[src/rtl/hazard_scoreboard_if.sv]
// Purpose: bundles the ID/EX/MEM/WB decode fields and hazard-control outputs of the scoreboard.
// Latency: wires only; no storage.
// Backpressure: stall and flush lines travel back to the fetch/decode stages through this bundle.
interface hazard_scoreboard_if #(
  parameter int REG_ADDR_W = 4
);
  // ID stage
  logic                  id_valid_i;
  logic [REG_ADDR_W-1:0] id_rs_i;
  logic [REG_ADDR_W-1:0] id_rt_i;
  logic [REG_ADDR_W-1:0] id_rd_i;
  logic                  id_use_rs_i;
  logic                  id_use_rt_i;
  logic                  id_reg_write_i;
  logic                  id_is_fp_i;
  logic                  id_is_stop_i;
  // EX stage
  logic [REG_ADDR_W-1:0] ex_rs_i;
  logic [REG_ADDR_W-1:0] ex_rt_i;
  logic [REG_ADDR_W-1:0] ex_rd_i;
  logic                  ex_reg_write_i;
  logic                  ex_is_load_i;
  logic                  branch_taken_i;
  // MEM / WB stages
  logic [REG_ADDR_W-1:0] mem_rd_i;
  logic [REG_ADDR_W-1:0] mem_rt_i;
  logic                  mem_reg_write_i;
  logic                  mem_is_store_i;
  logic [REG_ADDR_W-1:0] wb_rd_i;
  logic                  wb_reg_write_i;
  // Control outputs
  logic [1:0]            alu_src1_o;
  logic [1:0]            alu_src2_o;
  logic                  mem_src_o;
  logic                  pc_stall_o;
  logic                  ifid_stall_o;
  logic                  flush_ifid_o;
  logic                  flush_idex_o;
  logic                  fp_busy_o;
  logic                  halted_o;

  // Pipeline side: drives decode fields, receives control.
  modport master (
    output id_valid_i, id_rs_i, id_rt_i, id_rd_i, id_use_rs_i, id_use_rt_i,
           id_reg_write_i, id_is_fp_i, id_is_stop_i,
           ex_rs_i, ex_rt_i, ex_rd_i, ex_reg_write_i, ex_is_load_i, branch_taken_i,
           mem_rd_i, mem_rt_i, mem_reg_write_i, mem_is_store_i, wb_rd_i, wb_reg_write_i,
    input  alu_src1_o, alu_src2_o, mem_src_o, pc_stall_o, ifid_stall_o,
           flush_ifid_o, flush_idex_o, fp_busy_o, halted_o
  );

  // Scoreboard side.
  modport slave (
    input  id_valid_i, id_rs_i, id_rt_i, id_rd_i, id_use_rs_i, id_use_rt_i,
           id_reg_write_i, id_is_fp_i, id_is_stop_i,
           ex_rs_i, ex_rt_i, ex_rd_i, ex_reg_write_i, ex_is_load_i, branch_taken_i,
           mem_rd_i, mem_rt_i, mem_reg_write_i, mem_is_store_i, wb_rd_i, wb_reg_write_i,
    output alu_src1_o, alu_src2_o, mem_src_o, pc_stall_o, ifid_stall_o,
           flush_ifid_o, flush_idex_o, fp_busy_o, halted_o
  );
endinterface

[src/rtl/hazard_scoreboard.sv]
// Purpose: forwarding select, load-use / FP scoreboard stalls, branch flush and STOP halt sequencing.
// Latency: forwarding and stalls are combinational; busy counters, fp_busy_o and halt state update next edge.
// Backpressure: pc/ifid stall freezes fetch+decode while a bubble is injected into ID/EX; branch overrides stalls.
module hazard_scoreboard #(
  parameter int NUM_REGS     = 16,
  parameter int REG_ADDR_W   = 4,
  parameter int FP_LAT       = 3,
  parameter int FP_PIPELINED = 0,
  parameter int ZERO_REG_EN  = 1,
  parameter int DRAIN_CYC    = 3
) (
  input logic                clk_i,
  input logic                rst_i,
  hazard_scoreboard_if.slave bus
);
  localparam int BW = $clog2(FP_LAT + 1);
  localparam int DW = $clog2(DRAIN_CYC + 2);

  typedef logic [REG_ADDR_W-1:0] addr_t;
  typedef enum logic [1:0] {RUN, DRAIN, HALTED} state_t;

  state_t              state;
  logic [DW-1:0]       drain_cnt;
  logic                halted_q;
  logic                fp_busy_q;
  logic [BW-1:0]       busy     [NUM_REGS];
  logic [BW-1:0]       busy_nxt [NUM_REGS];
  logic                any_busy_nxt;
  logic [NUM_REGS-1:0] busy_raw;  // counter nonzero, any register
  logic [NUM_REGS-1:0] busy_src;  // same, but r0 masked when it is hardwired
  logic                load_use, sb_stall, fp_stall, hz_stall;
  logic                issue_ok, issue_fp, issue_stop;

  // Register match; r0 never matches when it is the hardwired zero register.
  function automatic logic hit(input addr_t a, input addr_t b);
    return (a == b) && !((ZERO_REG_EN != 0) && (a == '0));
  endfunction

  // Per-register flag lookup; addresses beyond NUM_REGS are never busy.
  function automatic logic lookup(input logic [NUM_REGS-1:0] v, input addr_t a);
    return (int'(a) < NUM_REGS) ? v[a] : 1'b0;
  endfunction

  // Operand forwarding: MEM result beats WB result; store data forwarded from WB.
  always_comb begin
    bus.alu_src1_o = 2'b00;
    bus.alu_src2_o = 2'b00;
    if (bus.mem_reg_write_i && hit(bus.mem_rd_i, bus.ex_rs_i))     bus.alu_src1_o = 2'b10;
    else if (bus.wb_reg_write_i && hit(bus.wb_rd_i, bus.ex_rs_i))  bus.alu_src1_o = 2'b01;
    if (bus.mem_reg_write_i && hit(bus.mem_rd_i, bus.ex_rt_i))     bus.alu_src2_o = 2'b10;
    else if (bus.wb_reg_write_i && hit(bus.wb_rd_i, bus.ex_rt_i))  bus.alu_src2_o = 2'b01;
    bus.mem_src_o = bus.mem_is_store_i && bus.wb_reg_write_i && hit(bus.wb_rd_i, bus.mem_rt_i);
  end

  // Busy flags derived from the per-register FP result counters.
  always_comb begin
    for (int r = 0; r < NUM_REGS; r++) begin
      busy_raw[r] = (busy[r] != '0);
      busy_src[r] = busy_raw[r] && !((ZERO_REG_EN != 0) && (r == 0));
    end
  end

  // Hazard detection and issue qualification; stalls only matter while running.
  always_comb begin
    load_use = bus.ex_is_load_i && bus.ex_reg_write_i &&
               ((bus.id_use_rs_i && hit(bus.ex_rd_i, bus.id_rs_i)) ||
                (bus.id_use_rt_i && hit(bus.ex_rd_i, bus.id_rt_i)));
    sb_stall = bus.id_valid_i &&
               ((bus.id_use_rs_i && lookup(busy_src, bus.id_rs_i)) ||
                (bus.id_use_rt_i && lookup(busy_src, bus.id_rt_i)));
    if (FP_PIPELINED != 0) fp_stall = bus.id_is_fp_i && lookup(busy_raw, bus.id_rd_i);
    else                   fp_stall = bus.id_is_fp_i && (|busy_raw);
    hz_stall   = (state == RUN) && (load_use || sb_stall || fp_stall);
    issue_ok   = (state == RUN) && bus.id_valid_i && !hz_stall && !bus.branch_taken_i;
    issue_fp   = issue_ok && bus.id_is_fp_i && bus.id_reg_write_i;
    issue_stop = issue_ok && bus.id_is_stop_i;
  end

  // Next counter values: saturating decrement, reload on FP issue to that destination.
  always_comb begin
    any_busy_nxt = 1'b0;
    for (int r = 0; r < NUM_REGS; r++) begin
      busy_nxt[r] = (busy[r] != '0) ? busy[r] - BW'(1) : '0;
      if (issue_fp && (int'(bus.id_rd_i) == r)) busy_nxt[r] = BW'(FP_LAT);
      any_busy_nxt = any_busy_nxt | (busy_nxt[r] != '0);
    end
  end

  // Scoreboard state and registered fp_busy flag.
  always_ff @(posedge clk_i) begin
    if (rst_i) begin
      for (int r = 0; r < NUM_REGS; r++) busy[r] <= '0;
      fp_busy_q <= 1'b0;
    end else begin
      for (int r = 0; r < NUM_REGS; r++) busy[r] <= busy_nxt[r];
      fp_busy_q <= any_busy_nxt;
    end
  end

  // Halt sequencer: leave DRAIN once the counter reaches zero this cycle and no FP op remains.
  always_ff @(posedge clk_i) begin
    if (rst_i) begin
      state     <= RUN;
      drain_cnt <= '0;
      halted_q  <= 1'b0;
    end else begin
      unique case (state)
        RUN: begin
          if (issue_stop) begin
            state     <= DRAIN;
            drain_cnt <= DW'(DRAIN_CYC);
          end
        end
        DRAIN: begin
          if (drain_cnt != '0) drain_cnt <= drain_cnt - DW'(1);
          if ((drain_cnt <= DW'(1)) && !fp_busy_q) begin
            state    <= HALTED;
            halted_q <= 1'b1;
          end
        end
        HALTED:  halted_q <= 1'b1;
        default: state    <= RUN;
      endcase
    end
  end

  // Stall/flush outputs per state; a taken branch overrides every stall.
  always_comb begin
    bus.pc_stall_o   = 1'b0;
    bus.ifid_stall_o = 1'b0;
    bus.flush_ifid_o = 1'b0;
    bus.flush_idex_o = 1'b0;
    unique case (state)
      RUN: begin
        bus.pc_stall_o   = hz_stall;
        bus.ifid_stall_o = hz_stall;
        bus.flush_idex_o = hz_stall;
      end
      DRAIN: begin
        bus.pc_stall_o   = 1'b1;
        bus.ifid_stall_o = 1'b1;
        bus.flush_ifid_o = 1'b1;
      end
      HALTED: begin
        bus.pc_stall_o   = 1'b1;
        bus.ifid_stall_o = 1'b1;
        bus.flush_idex_o = 1'b1;
      end
      default: ;
    endcase
    if (bus.branch_taken_i) begin
      bus.pc_stall_o   = 1'b0;
      bus.ifid_stall_o = 1'b0;
      bus.flush_ifid_o = 1'b1;
      bus.flush_idex_o = 1'b1;
    end
  end

  assign bus.fp_busy_o = fp_busy_q;
  assign bus.halted_o  = halted_q;
endmodule

[src/flat_wrapper.sv]
// flat-port wrapper written by rule: the top's interface ports become plain ports
module hazard_scoreboard_flat 
#(
  parameter int NUM_REGS     = 16,
  parameter int REG_ADDR_W   = 4,
  parameter int FP_LAT       = 3,
  parameter int FP_PIPELINED = 0,
  parameter int ZERO_REG_EN  = 1,
  parameter int DRAIN_CYC    = 3
)
  (clk_i, rst_i, bus_id_valid_i, bus_id_rs_i, bus_id_rt_i, bus_id_rd_i, bus_id_use_rs_i, bus_id_use_rt_i, bus_id_reg_write_i, bus_id_is_fp_i, bus_id_is_stop_i, bus_ex_rs_i, bus_ex_rt_i, bus_ex_rd_i, bus_ex_reg_write_i, bus_ex_is_load_i, bus_branch_taken_i, bus_mem_rd_i, bus_mem_rt_i, bus_mem_reg_write_i, bus_mem_is_store_i, bus_wb_rd_i, bus_wb_reg_write_i, bus_alu_src1_o, bus_alu_src2_o, bus_mem_src_o, bus_pc_stall_o, bus_ifid_stall_o, bus_flush_ifid_o, bus_flush_idex_o, bus_fp_busy_o, bus_halted_o);
  hazard_scoreboard_if #(.REG_ADDR_W(REG_ADDR_W)) bus_i ();
  input logic clk_i;
  input logic rst_i;
  input wire logic [$bits(bus_i.id_valid_i)-1:0] bus_id_valid_i;
  input wire logic [$bits(bus_i.id_rs_i)-1:0] bus_id_rs_i;
  input wire logic [$bits(bus_i.id_rt_i)-1:0] bus_id_rt_i;
  input wire logic [$bits(bus_i.id_rd_i)-1:0] bus_id_rd_i;
  input wire logic [$bits(bus_i.id_use_rs_i)-1:0] bus_id_use_rs_i;
  input wire logic [$bits(bus_i.id_use_rt_i)-1:0] bus_id_use_rt_i;
  input wire logic [$bits(bus_i.id_reg_write_i)-1:0] bus_id_reg_write_i;
  input wire logic [$bits(bus_i.id_is_fp_i)-1:0] bus_id_is_fp_i;
  input wire logic [$bits(bus_i.id_is_stop_i)-1:0] bus_id_is_stop_i;
  input wire logic [$bits(bus_i.ex_rs_i)-1:0] bus_ex_rs_i;
  input wire logic [$bits(bus_i.ex_rt_i)-1:0] bus_ex_rt_i;
  input wire logic [$bits(bus_i.ex_rd_i)-1:0] bus_ex_rd_i;
  input wire logic [$bits(bus_i.ex_reg_write_i)-1:0] bus_ex_reg_write_i;
  input wire logic [$bits(bus_i.ex_is_load_i)-1:0] bus_ex_is_load_i;
  input wire logic [$bits(bus_i.branch_taken_i)-1:0] bus_branch_taken_i;
  input wire logic [$bits(bus_i.mem_rd_i)-1:0] bus_mem_rd_i;
  input wire logic [$bits(bus_i.mem_rt_i)-1:0] bus_mem_rt_i;
  input wire logic [$bits(bus_i.mem_reg_write_i)-1:0] bus_mem_reg_write_i;
  input wire logic [$bits(bus_i.mem_is_store_i)-1:0] bus_mem_is_store_i;
  input wire logic [$bits(bus_i.wb_rd_i)-1:0] bus_wb_rd_i;
  input wire logic [$bits(bus_i.wb_reg_write_i)-1:0] bus_wb_reg_write_i;
  output wire logic [$bits(bus_i.alu_src1_o)-1:0] bus_alu_src1_o;
  output wire logic [$bits(bus_i.alu_src2_o)-1:0] bus_alu_src2_o;
  output wire logic [$bits(bus_i.mem_src_o)-1:0] bus_mem_src_o;
  output wire logic [$bits(bus_i.pc_stall_o)-1:0] bus_pc_stall_o;
  output wire logic [$bits(bus_i.ifid_stall_o)-1:0] bus_ifid_stall_o;
  output wire logic [$bits(bus_i.flush_ifid_o)-1:0] bus_flush_ifid_o;
  output wire logic [$bits(bus_i.flush_idex_o)-1:0] bus_flush_idex_o;
  output wire logic [$bits(bus_i.fp_busy_o)-1:0] bus_fp_busy_o;
  output wire logic [$bits(bus_i.halted_o)-1:0] bus_halted_o;
  assign bus_i.id_valid_i = bus_id_valid_i;
  assign bus_i.id_rs_i = bus_id_rs_i;
  assign bus_i.id_rt_i = bus_id_rt_i;
  assign bus_i.id_rd_i = bus_id_rd_i;
  assign bus_i.id_use_rs_i = bus_id_use_rs_i;
  assign bus_i.id_use_rt_i = bus_id_use_rt_i;
  assign bus_i.id_reg_write_i = bus_id_reg_write_i;
  assign bus_i.id_is_fp_i = bus_id_is_fp_i;
  assign bus_i.id_is_stop_i = bus_id_is_stop_i;
  assign bus_i.ex_rs_i = bus_ex_rs_i;
  assign bus_i.ex_rt_i = bus_ex_rt_i;
  assign bus_i.ex_rd_i = bus_ex_rd_i;
  assign bus_i.ex_reg_write_i = bus_ex_reg_write_i;
  assign bus_i.ex_is_load_i = bus_ex_is_load_i;
  assign bus_i.branch_taken_i = bus_branch_taken_i;
  assign bus_i.mem_rd_i = bus_mem_rd_i;
  assign bus_i.mem_rt_i = bus_mem_rt_i;
  assign bus_i.mem_reg_write_i = bus_mem_reg_write_i;
  assign bus_i.mem_is_store_i = bus_mem_is_store_i;
  assign bus_i.wb_rd_i = bus_wb_rd_i;
  assign bus_i.wb_reg_write_i = bus_wb_reg_write_i;
  assign bus_alu_src1_o = bus_i.alu_src1_o;
  assign bus_alu_src2_o = bus_i.alu_src2_o;
  assign bus_mem_src_o = bus_i.mem_src_o;
  assign bus_pc_stall_o = bus_i.pc_stall_o;
  assign bus_ifid_stall_o = bus_i.ifid_stall_o;
  assign bus_flush_ifid_o = bus_i.flush_ifid_o;
  assign bus_flush_idex_o = bus_i.flush_idex_o;
  assign bus_fp_busy_o = bus_i.fp_busy_o;
  assign bus_halted_o = bus_i.halted_o;
  hazard_scoreboard #(.NUM_REGS(NUM_REGS), .REG_ADDR_W(REG_ADDR_W), .FP_LAT(FP_LAT), .FP_PIPELINED(FP_PIPELINED), .ZERO_REG_EN(ZERO_REG_EN), .DRAIN_CYC(DRAIN_CYC)) u_core (.clk_i(clk_i), .rst_i(rst_i), .bus(bus_i));
endmodule
[config.mk]
export PLATFORM = ihp-sg13g2
export DESIGN_NAME = hazard_scoreboard_flat
export DESIGN_NICKNAME = d
export VERILOG_FILES = /design/src/rtl/hazard_scoreboard_if.sv /design/src/rtl/hazard_scoreboard.sv /design/src/flat_wrapper.sv
export SDC_FILE = /design/constraint.sdc
export NUM_CORES = 1
export LEC_CHECK = 0
export ABC_AREA = 0
export ABC_CLOCK_PERIOD_IN_PS = 1400
export BUFFER_PORTS_ARGS = -buffer_cell sg13g2_buf_2
export CAP_MARGIN = 30
export CORE_ASPECT_RATIO = 1.4
export CORE_MARGIN = 20
export CORE_UTILIZATION = 51
export DETAILED_ROUTE_END_ITERATION = 6
export HOLD_SLACK_MARGIN = 0.08
export PLACE_DENSITY = 0.76
export SYNTH_ARGS = -nofsm -noshare
export SYNTH_HDL_FRONTEND = slang
export SYNTH_SLANG_ARGS = --single-unit
[constraint.sdc]
create_clock -name clk_i -period 1.4 [get_ports clk_i]
set_clock_uncertainty 0.15 [all_clocks]
set_input_delay 0.28 -clock clk_i [delete_from_list [all_inputs] [get_ports clk_i]]
set_output_delay 0.28 -clock clk_i [all_outputs]
set_load 0.005 [all_outputs]
==> results of run 1 <==
## cells by family (layout without fill, tap and decap cells)
family	Yosys count	count (layout)
simple gates	142	142
buf+inv	27	201
xor+xnor	29	29
flops	39	39
compound gates	82	82
other cells	1	39
## cells in the mapped netlist
cell       n  area [µm²]
nor2b_2    1        12.7
nand2b_2   1        14.5
xor2_1    12         174
a22oi_1    5        54.2
xnor2_1   17         247
nand3_1    8        72.6
nor3_2     1        16.3
and2_1     3        27.2
nor2b_1   16         145
or2_1      8        72.6
a21oi_1   18         163
nand2b_1  10        90.7
and3_1     2        25.4
a221oi_1   6        87.1
buf_1      7        50.8
nor4_2     7         152
buf_8      1        23.6
nor4_1    12         131
nor2_1    20         145
o21ai_1   51         463
dfrbpq_1  39        1910
a21o_1     2        25.4
nand3b_1   1        12.7
and4_1     2        29.0
nand2_1   26         189
inv_1     16        87.1
tiehi      1        7.26
buf_2      2        18.1
nor3_1    13         118
nand4_1   11         120
buf_4      1        14.5
## worst max-delay path by stage
stage	endpoint	slack, ns	cells after the start
2_1_floorplan	bus_pc_stall_o	-0.13	9
3_3_place_gp	bus_pc_stall_o	-0.31	9
3_5_place_dp	bus_pc_stall_o	-0.35	9
4_1_cts	bus_pc_stall_o	-0.41	9
5_1_grt	bus_ifid_stall_o	-0.54	9
6_report	bus_pc_stall_o	-0.42	9
## metrics by stage
step | worst slack, ns | power (W) | hold WS, ns | TNS [ns] | instances
after floorplan | -0.125 | 0.00168 | 0.111 | -0.959 | 358
after global placement | -0.306 | 0.00180 | 0.136 | -8.49 | 498
after detailed placement | -0.346 | 0.00181 | 0.136 | -10.32 | 498
after CTS | -0.408 | 0.00237 | 0.141 | -8.65 | 527
after global routing | -0.541 | 0.00245 | 0.137 | -15.24 | 532
final | -0.425 | 0.00236 | 0.148 | -11.24 | 532
## critical path, stage by stage (launching register included)
cell,delay (ns)
dfrbpq_2,0.20
buf_8,0.08
o21ai_1,0.14
nor2b_2,0.15
a21oi_2,0.04
o21ai_1,0.10
o21ai_1,0.10
o21ai_1,0.15
a221oi_1,0.12
buf_2,0.11
## state kept, by name (all words and copies together) (netlist names)
| name | flops |
|---|---|
| u_core.bus.halted_o | 1 |
| u_core.state | 2 |
| u_core.bus.fp_busy_o | 1 |
| u_core.drain_cnt | 3 |
| u_core.busy | 32 |
## per-layer routing
| layer | global-route usage (%) | share of wire [%] | vias up |
|---|---|---|---|
| Metal5 | 0 | 0.0088 | - |
| Metal4 | 0.150 | 7.1 | 2 |
| Metal3 | 11.2 | 37 | 113 |
| Metal2 | 24.3 | 55 | 1275 |
| Metal1 | - | - | 1549 |
## report_power, final
group / switching [W] / internal [W]
Sequential: 0.00000529 / 0.00152
Clock: 0.000270 / 0.000286
Combinational: 0.000144 / 0.000138
## area by class of cell
class	instances	area [µm²]	share of cell area, %
Clock buffer	15	174	2.61
Clock inverter	1	5.44	0.0816
Timing Repair Buffer	169	1470	22.0
Sequential cell	39	1930	29.0
Multi-Input combinational cell	253	2720	40.8
Tie cell	39	283	4.24
Inverter	16	87.1	1.31
## what timing repair did
item                                    CTS  global route
resized for setup                        22            15
pin swaps                                24            18
endpoints found under the setup margin   39            43
setup buffers                            16             8
==> run summary, run 1 <==
Chip Height = 154 µm
Critical Path Start Type = flip-flop
CTS buffer count = 9
CTS Hold Bufs = 0
Initial cell density of the core = 53.2%
# Taps = 0
Critical Path Source = u_core.busy[2][0]$_SDFF_PP0_
Register area share after synthesis = 40.7%
Final #Nets = 577
Max-slew violation count = 0
# H-tree levels = 3
Crit Path Category = reg2out
R2R Setup Slk = -0.35 ns
Num ports = 61
Largest net degree at the start of global routing = 9
GRT Resource Usage Total = 8.57%
Commonest non-fill, non-tap cells in the layout = buf_1 (95), buf_2 (72), o21ai_1 (51), tiehi (39), dfrbpq_1 (27)
Die area = 0.0186 mm²
Initial antenna violation count = 0
MaxCap Viol Count = 0
Fill count = 421
Final period utilization = 130%
Hold Startpoint = bus_id_rd_i[2]
Syn Inst Count = 320
Post-Syn Area = 0.00470 mm²
Simple-gate area share of the yosys netlist = 29.2%
Clk Latency, worst-skew pair = 0.23 ns
I/O Buffers = 60
Metal4 wire length = 811 µm
WHS Endpoint = u_core.busy[12][1]$_SDFF_PP0_
Post-detail-place hpwl = 9.24 mm
TritonCTS Sinks = 39
Design area = 0.00667 mm²
Netlist cell types = 31
Xor and xnor area share after synthesis = 8.96%
Max-fanout violation count = 0
CTS tree = built
Worst-path clk slew = 0.05 ns
Avg Cell Area, Syn = 14.7 µm²
Type of the worst min-delay path = in2reg
Largest family of logic cells by synthesized area = simple AND/OR/NAND/NOR gates
Final min period = 1.82 ns
Final ANT Viol Nets = 0
WHS Path Cells = 3
Worst R2R End = u_core.busy[5][0]$_SDFF_PP0_
Clock root cell = buf_4
Iter 0 DRT Violations = 135
LEAKAGE = 175 nW
Unrepaired setup endpoints after global routing = true
Pwr per Cell Area = 354 mW/mm²
CORE AREA = 0.00884 mm²
Metal3 WL = 4.26 mm
R2R cell count = 10
Wire length on Metal2 = 6.31 mm
Setup WS post-layout = -0.425 ns
Compound-Gate Fraction of Synth Area = 16.9%
Final design utilization = 75.5%
FF+latch count, synth = 39
Final setup violation count = 40
CP Data Arrival Time = 1.39 ns
Failing checks = setup timing
Routability cong. = 0.550
Fmax = 548 MHz
Die W = 121 µm
Remaining DRCs = 0
TritonRoute pass-1 iters = 4
Yosys warns = 1
Longest Clk Path Bufs = 2
Ant. Diodes = 0
Placed cell area = 0.00619 mm²
Worst path required time = 0.97 ns
Vias/cell = 5.52
Grt ovf = 0
Vias = 2939
Mux cell area share after synthesis = 0%
Rel. slew slack = 91.6%
Reg-to-Reg Start = u_core.busy[13][1]$_SDFF_PP0_
WL final = 11.4 mm
P&R area growth vs syn = 42.0%
Max IR drop VDD = 3.86 mV
Status = complete, but fails checks
Commonest non-fill, non-tap cell in the layout = buf_1
Crit path max fanout = 3
Cell row count = 29
First-pass GRT wire length = 17.7 mm
Share of cells above drive strength 1 = 24.6%
Worst-Margin Slew = 0.212 ns
WL/cell = 21.4 µm
Number of global-route vias before repair = 2806
Crit end category = output port
Final hold vios = 0
Note: power is estimated with default switching activity, not from simulation.
==> inputs of run 2 (changes only) <==
- ABC_CLOCK_PERIOD_IN_PS: 1400 -> 2200
- CORE_UTILIZATION: 51 -> 55
- PLACE_DENSITY: 0.76 -> 0.78
- clock period: 1.4 -> 2.2 ns (I/O delays scaled with it)
==> run summary, run 2 (same netlist as run 1, synthesis figures left out) <==
Initial antenna violation count = 0 (unchanged)
R2R cell count = 8 (-2)
Status = completed
Share of cells above drive strength 1 = 18.6% (-6.0 points)
CP top delay family = compound AO/OA/AOI/OAI gates
Final min period = 2.08 ns
CTS tree = built
CORE AREA = 0.00823 mm² (-6.9%)
Max-fanout violation count = 0 (unchanged)
Metal4 wire length = 458 µm (-44%)
R2R Setup Slk = 0.34 ns (+0.69 ns)
Type of the worst min-delay path = reg2reg
Crit path max fanout = 8 (+5)
Setup_tns = 0 ns (+11.24 ns)
WL final = 10.2 mm (-11%)
Critical Path Start Type = input pin
Clk Latency, worst-skew pair = 0.22 ns (about the same)
Clock root cell = buf_4
Wire length on Metal2 = 5.79 mm (-8.2%)
Worst-path clk slew = 0.04 ns (about the same)
Crit-path cells = buf_2, buf_8, nor3_1, a21oi_1, o21ai_1, nor3_1, or2_1, o21ai_1, a221oi_1, buf_2
WL/cell = 23.7 µm (+11%)
Metal3 WL = 3.91 mm (-8.2%)
Dpl ws = 0.136 ns (+0.481 ns)
Worst-Margin Slew = 0.254 ns (+0.0424 ns)
GRT Resource Usage Total = 8.21% (-0.36 points)
TritonCTS Sinks = 39 (unchanged)
CP endpoint = bus_pc_stall_o
Ant. Diodes = 0 (unchanged)
Setup WS post-layout = 0.116 ns (+0.540 ns)
Grt ovf = 0 (unchanged)
Part of the power in the clock network = 21.2% (-2.3 points)
# H-tree levels = 3 (unchanged)
Max IR drop VDD = 1.90 mV (-51%)
Final period utilization = 94.7%
Longest Clk Path Bufs = 2 (unchanged)
Final design utilization = 68.7% (-6.8 points)
Net Switching = 0.000238 W (-43%)
Cell row count = 28 (-3.4%)
MaxCap Viol Count = 0 (unchanged)
Flop pwr share = 68.0% (+3.5 points)
Fill count = 422 (+0.24%)
Pwr per Cell Area = 252 mW/mm² (-29%)
Chip Height = 149 µm (-2.7%)
Worst Path Buf+Inv = 3 (+1)
First-pass GRT wire length = 16.1 mm (-8.9%)
Final ANT Viol Nets = 0 (unchanged)
Largest net degree at the start of global routing = 9 (unchanged)
Post-detail-place hpwl = 8.68 mm (-6.0%)
Final #Nets = 480 (-17%)
Max-slew violation count = 0 (unchanged)
Rel. slew slack = 89.9% (-1.7 points)
TritonRoute pass-1 iters = 4 (unchanged)
Final hold vios = 0 (unchanged)
Critical path depth = 10 (+1)
Crit Path Category = in2out
Number of global-route vias before repair = 2613 (-6.9%)
I/O Buffers = 60 (unchanged)
Unrepaired setup endpoints after global routing = false
Initial cell density of the core = 57.1% (+3.9 points)
CTS buffer count = 9 (unchanged)
Max reg flops = 32 (unchanged)
Commonest non-fill, non-tap cell in the layout = buf_2
Commonest non-fill, non-tap cells in the layout = buf_2 (60), o21ai_1 (51), dfrbpq_1 (39), tiehi (39), nand2_1 (26)
Reg-to-Reg Start = u_core.busy[11][0]$_SDFF_PP0_
Power consumption = 0.00143 W (-40%)
P&R area growth vs syn = 20.3%
Fmax = 480 MHz
Critical Path Max Stage Delay = 0.16 ns (-0.04 ns)
Vias/cell = 5.96 (+7.8%)
Num ports = 61 (unchanged)
Top reg by flops = u_core.busy
Die area = 0.0176 mm² (-5.2%)
Final setup violation count = 0 (-100%)
Worst path required time = 1.61 ns (+0.64 ns)
CP max-delay cell = nor3_1
Die W = 118 µm (-2.5%)
Int Pwr = 0.00119 W (-39%)
Vias = 2555 (-13%)
Critical Path Source = bus_id_rt_i[1]
CTS Hold Bufs = 0 (unchanged)
Logic pwr share = 10.8% (-1.2 points)
Crit end category = output port
CP Data Arrival Time = 1.49 ns (+0.10 ns)
Iter 0 DRT Violations = 146 (+8.1%)
Remaining DRCs = 0 (unchanged)
Switching share of power = 16.7% (-1.1 points)
Routability cong. = 0.555 (+0.91%)
# Taps = 0 (unchanged)
LEAKAGE = 188 nW (+7.8%)
Largest regs = u_core.busy x32, u_core.drain_cnt x3, u_core.state x2
Worst R2R End = u_core.busy[3][1]$_SDFF_PP0_
run 2: changes by cell type in the layout (fill, tap and decap cells not counted), sizes merged:
cell,delta
buf,-103
run 2: layout make-up:
type | count | area [µm²] | area share (%)
clock inverter | 1 | 5.44 | 0.0963
clock buffer | 9 | 131 | 2.31
timing repair buffer | 72 | 648 | 11.5
sequential | 39 | 1910 | 33.8
multi-input combinational | 253 | 2590 | 45.8
tie | 39 | 283 | 5.01
inverter | 16 | 87.1 | 1.54
run 2: worst reg2reg max path, stage delays in order, from the launching register on:
cell	delay [ns]
dfrbpq_1	0.24
nor4_2	0.22
nand4_1	0.23
buf_1	0.13
nor3_2	0.14
and3_1	0.17
buf_1	0.14
nand4_1	0.22
o21ai_1	0.09
run 2: routing by layer:
| metal | up-vias | global-route usage (%) | share of wire [%] |
|---|---|---|---|
| Metal5 | - | 0 | 0 |
| Metal1 | 1348 | - | - |
| Metal4 | 0 | 0 | 4.5 |
| Metal3 | 73 | 11.1 | 38 |
| Metal2 | 1134 | 23.5 | 57 |
run 2: power by group through the flow:
stage	combinational, W	sequential (W)	clock (W)
final	0.000154	0.000970	0.000302
after global routing	0.000170	0.000969	0.000333
after CTS	0.000152	0.000970	0.000311
after detailed placement	0.000151	0.000982	0
after global placement	0.000147	0.000982	0
after floorplan	0.0000838	0.000981	0
run 2: through the flow:
step,cells,hold WS (ns),instance area (µm²)
final,429,0.149,5650
after floorplan,358,0.111,4980
after global routing,429,0.159,5650
after CTS,428,0.153,5640
after detailed placement,418,0.136,5510
after global placement,418,0.128,5510
run 2: worst min path at each step:
| stage | startpoint | end | slack, ns | depth (start not counted) |
|---|---|---|---|---|
| after floorplan | u_core.busy[1][0]$_SDFF_PP0_ | u_core.busy[1][0]$_SDFF_PP0_ | 0.11 | 1 |
| after global placement | u_core.busy[1][0]$_SDFF_PP0_ | u_core.busy[1][0]$_SDFF_PP0_ | 0.13 | 1 |
| after detailed placement | u_core.drain_cnt[2]$_SDFFE_PP0P_ | u_core.drain_cnt[2]$_SDFFE_PP0P_ | 0.14 | 1 |
| after CTS | u_core.drain_cnt[2]$_SDFFE_PP0P_ | u_core.drain_cnt[2]$_SDFFE_PP0P_ | 0.15 | 1 |
| after global routing | u_core.drain_cnt[2]$_SDFFE_PP0P_ | u_core.drain_cnt[2]$_SDFFE_PP0P_ | 0.16 | 1 |
| final | u_core.drain_cnt[2]$_SDFFE_PP0P_ | u_core.drain_cnt[2]$_SDFFE_PP0P_ | 0.15 | 1 |
run 2: what timing repair did:
| item | in CTS | in global routing |
|---|---|---|
| endpoints found under the setup margin | 0 | 2 |
| setup buffers | 0 | 1 |
| resized for setup | 0 | 0 |
==> inputs of run 3 (changes only) <==
- CORE_UTILIZATION: 55 -> 60
- PLACE_DENSITY: 0.78 -> 0.84
==> run summary, run 3 (same netlist as run 1, synthesis figures left out) <==
Iter 0 DRT Violations = 150 (+2.7%)
Crit-path cells = buf_2, buf_4, nor2b_1, a221oi_1, o21ai_1, o21ai_1, o21ai_1, o21ai_1, a221oi_1, buf_2
Vias/cell = 6.01 (+0.98%)
Chip Height = 145 µm (-3.1%)
Cell row count = 26 (-7.1%)
Initial cell density of the core = 64.3% (+7.2 points)
R2R cell count = 7 (-1)
Critical Path Max Stage Delay = 0.18 ns (+0.02 ns)
WL final = 9.91 mm (-2.5%)
Top reg by flops = u_core.busy
Setup_tns = 0 ns (unchanged)
Status = completed
Routability cong. = 0.553 (-0.36%)
CTS Hold Bufs = 0 (unchanged)
# H-tree levels = 3 (unchanged)
Num ports = 61 (unchanged)
Max-slew violation count = 0 (unchanged)
Ant. Diodes = 0 (unchanged)
Die area = 0.0166 mm² (-5.8%)
Type of the worst min-delay path = reg2reg
Die W = 115 µm (-2.8%)
Setup WS post-layout = 0.106 ns (-0.00935 ns)
Commonest non-fill, non-tap cell in the layout = buf_2
CP max-delay cell = a221oi_1
First-pass GRT wire length = 15.4 mm (-4.9%)
Final design utilization = 77.3% (+8.6 points)
Final hold vios = 0 (unchanged)
TritonRoute pass-1 iters = 4 (unchanged)
Pwr per Cell Area = 252 mW/mm² (about the same)
Largest regs = u_core.busy x32, u_core.drain_cnt x3, u_core.state x2
Logic pwr share = 10.7% (about the same)
Switching share of power = 16.7% (about the same)
Critical Path Start Type = input pin
Worst R2R End = u_core.busy[8][0]$_SDFF_PP0_
Max reg flops = 32 (unchanged)
P&R area growth vs syn = 20.3% (unchanged)
GRT Resource Usage Total = 8.29% (+0.079 points)
Final setup violation count = 0 (unchanged)
Reg-to-Reg Start = u_core.busy[6][1]$_SDFF_PP0_
Final ANT Viol Nets = 0 (unchanged)
CTS tree = built
Clock root cell = buf_4
Metal3 WL = 4.00 mm (+2.2%)
Longest Clk Path Bufs = 2 (unchanged)
Remaining DRCs = 0 (unchanged)
Net Switching = 0.000238 W (-0.13%)
Wire length on Metal2 = 5.10 mm (-12%)
Post-detail-place hpwl = 8.29 mm (-4.5%)
Flop pwr share = 68.0% (about the same)
Worst-path clk slew = 0.04 ns (about the same)
Largest net degree at the start of global routing = 9 (unchanged)
Rel. slew slack = 90.3% (+0.45 points)
Top cell by count, worst path = o21ai_1
Clk Latency, worst-skew pair = 0.22 ns (about the same)
Final period utilization = 95.2% (+0.42 points)
Power consumption = 0.00143 W (about the same)
TritonCTS Sinks = 39 (unchanged)
Commonest non-fill, non-tap cells in the layout = buf_2 (61), o21ai_1 (51), dfrbpq_1 (39), tiehi (39), nand2_1 (26)
Crit end category = output port
I/O Buffers = 60 (unchanged)
Vias = 2580 (+0.98%)
Int Pwr = 0.00119 W (about the same)
# Taps = 0 (unchanged)
Initial antenna violation count = 0 (unchanged)
Dpl ws = 0.111 ns (-0.0252 ns)
WHS Endpoint = u_core.bus.halted_o$_SDFFE_PP0P_
Number of global-route vias before repair = 2483 (-5.0%)
Part of the power in the clock network = 21.3% (about the same)
Worst path required time = 1.61 ns (about the same)
Crit Path Category = in2out
Max-fanout violation count = 0 (unchanged)
WL/cell = 23.1 µm (-2.5%)
CORE AREA = 0.00731 mm² (-11%)
CP Data Arrival Time = 1.50 ns (about the same)
Max IR drop VDD = 2.48 mV (+31%)
LEAKAGE = 131 nW (-30%)
Crit path max fanout = 8 (unchanged)
Final min period = 2.09 ns (+0.00935 ns)
Grt ovf = 0 (unchanged)
Metal4 wire length = 769 µm (+68%)
Hold Startpoint = u_core.bus.halted_o$_SDFFE_PP0P_
R2R Setup Slk = 0.38 ns (+0.04 ns)
Share of cells above drive strength 1 = 19.1% (+0.47 points)
Final #Nets = 480 (unchanged)
Fmax = 478 MHz (-0.45%)
Worst-Margin Slew = 0.243 ns (-0.0113 ns)
WHS Path Cells = 2 (+1)
MaxCap Viol Count = 0 (unchanged)
Fill count = 335 (-21%)
CTS buffer count = 9 (unchanged)
==> run 3: cell count changes in the layout (fill, tap and decap cells not counted) <==
cell / change
buf_1: -1
buf_2: +1
buf_4: +1
buf_8: -1
nor3_1: -1
nor3_2: +1
==> run 3: power by group through the flow <==
stage	Clock (W)	Sequential (W)	Combinational [W]
detailed placement	0	0.000982	0.000147
floorplan	0	0.000981	0.0000838
global route	0.000337	0.000970	0.000167
CTS	0.000311	0.000970	0.000148
finish	0.000304	0.000970	0.000152
global placement	0	0.000981	0.000144
==> run 3: layer usage <==
metal	GRT usage, %	vias up	share of wire [%]
Metal1	-	1346	-
Metal4	0.773	3	7.8
Metal2	21.2	1113	51
Metal3	12.1	118	40
Metal5	0	-	0.38
==> run 3: stage by stage <==
stage	hold WS (ns)	area, µm²	instances
2_1_floorplan	0.111	4980	358
3_3_place_gp	0.131	5490	417
3_5_place_dp	0.138	5490	417
4_1_cts	0.152	5620	427
5_1_grt	0.163	5650	429
6_report	0.151	5650	429
==> run 3: critical path: cells and delay by family <==
kind | cells | cell delay (ns)
AOI/OAI and AO/OA | 6 | 0.63
buffers and inverters | 3 | 0.33
and+or+nand+nor | 1 | 0.09
==> run 3: worst max-delay path by stage <==
stage / from / endpoint / slack, ns / cells after the start
after detailed placement: bus_id_rt_i[1] / bus_ifid_stall_o / 0.11 / 10
final: bus_id_rs_i[1] / bus_ifid_stall_o / 0.11 / 10
after floorplan: bus_id_rt_i[2] / bus_pc_stall_o / 0.27 / 9
after CTS: bus_id_rt_i[1] / bus_ifid_stall_o / 0.10 / 10
after global routing: bus_id_rs_i[1] / bus_pc_stall_o / -0.01 / 10
after global placement: bus_id_rs_i[1] / bus_pc_stall_o / 0.14 / 10
==> run 3: area by class of cell <==
class | count | area (µm²) | area share (%)
tie cells | 39 | 283 | 5.01
clock inverters | 1 | 5.44 | 0.0963
flip-flops and latches | 39 | 1910 | 33.8
clock buffers | 9 | 131 | 2.31
multi-input cells | 253 | 2590 | 45.9
inverters | 16 | 87.1 | 1.54
repair buffers | 72 | 640 | 11.3
==> run 3: timing repair <==
item / 4_1_cts / 5_1_grt
hold endpoints to repair: 0 / 0
setup buffers: 0 / 2
endpoints found under the setup margin: 0 / 2
gates resized for setup: 0 / 3
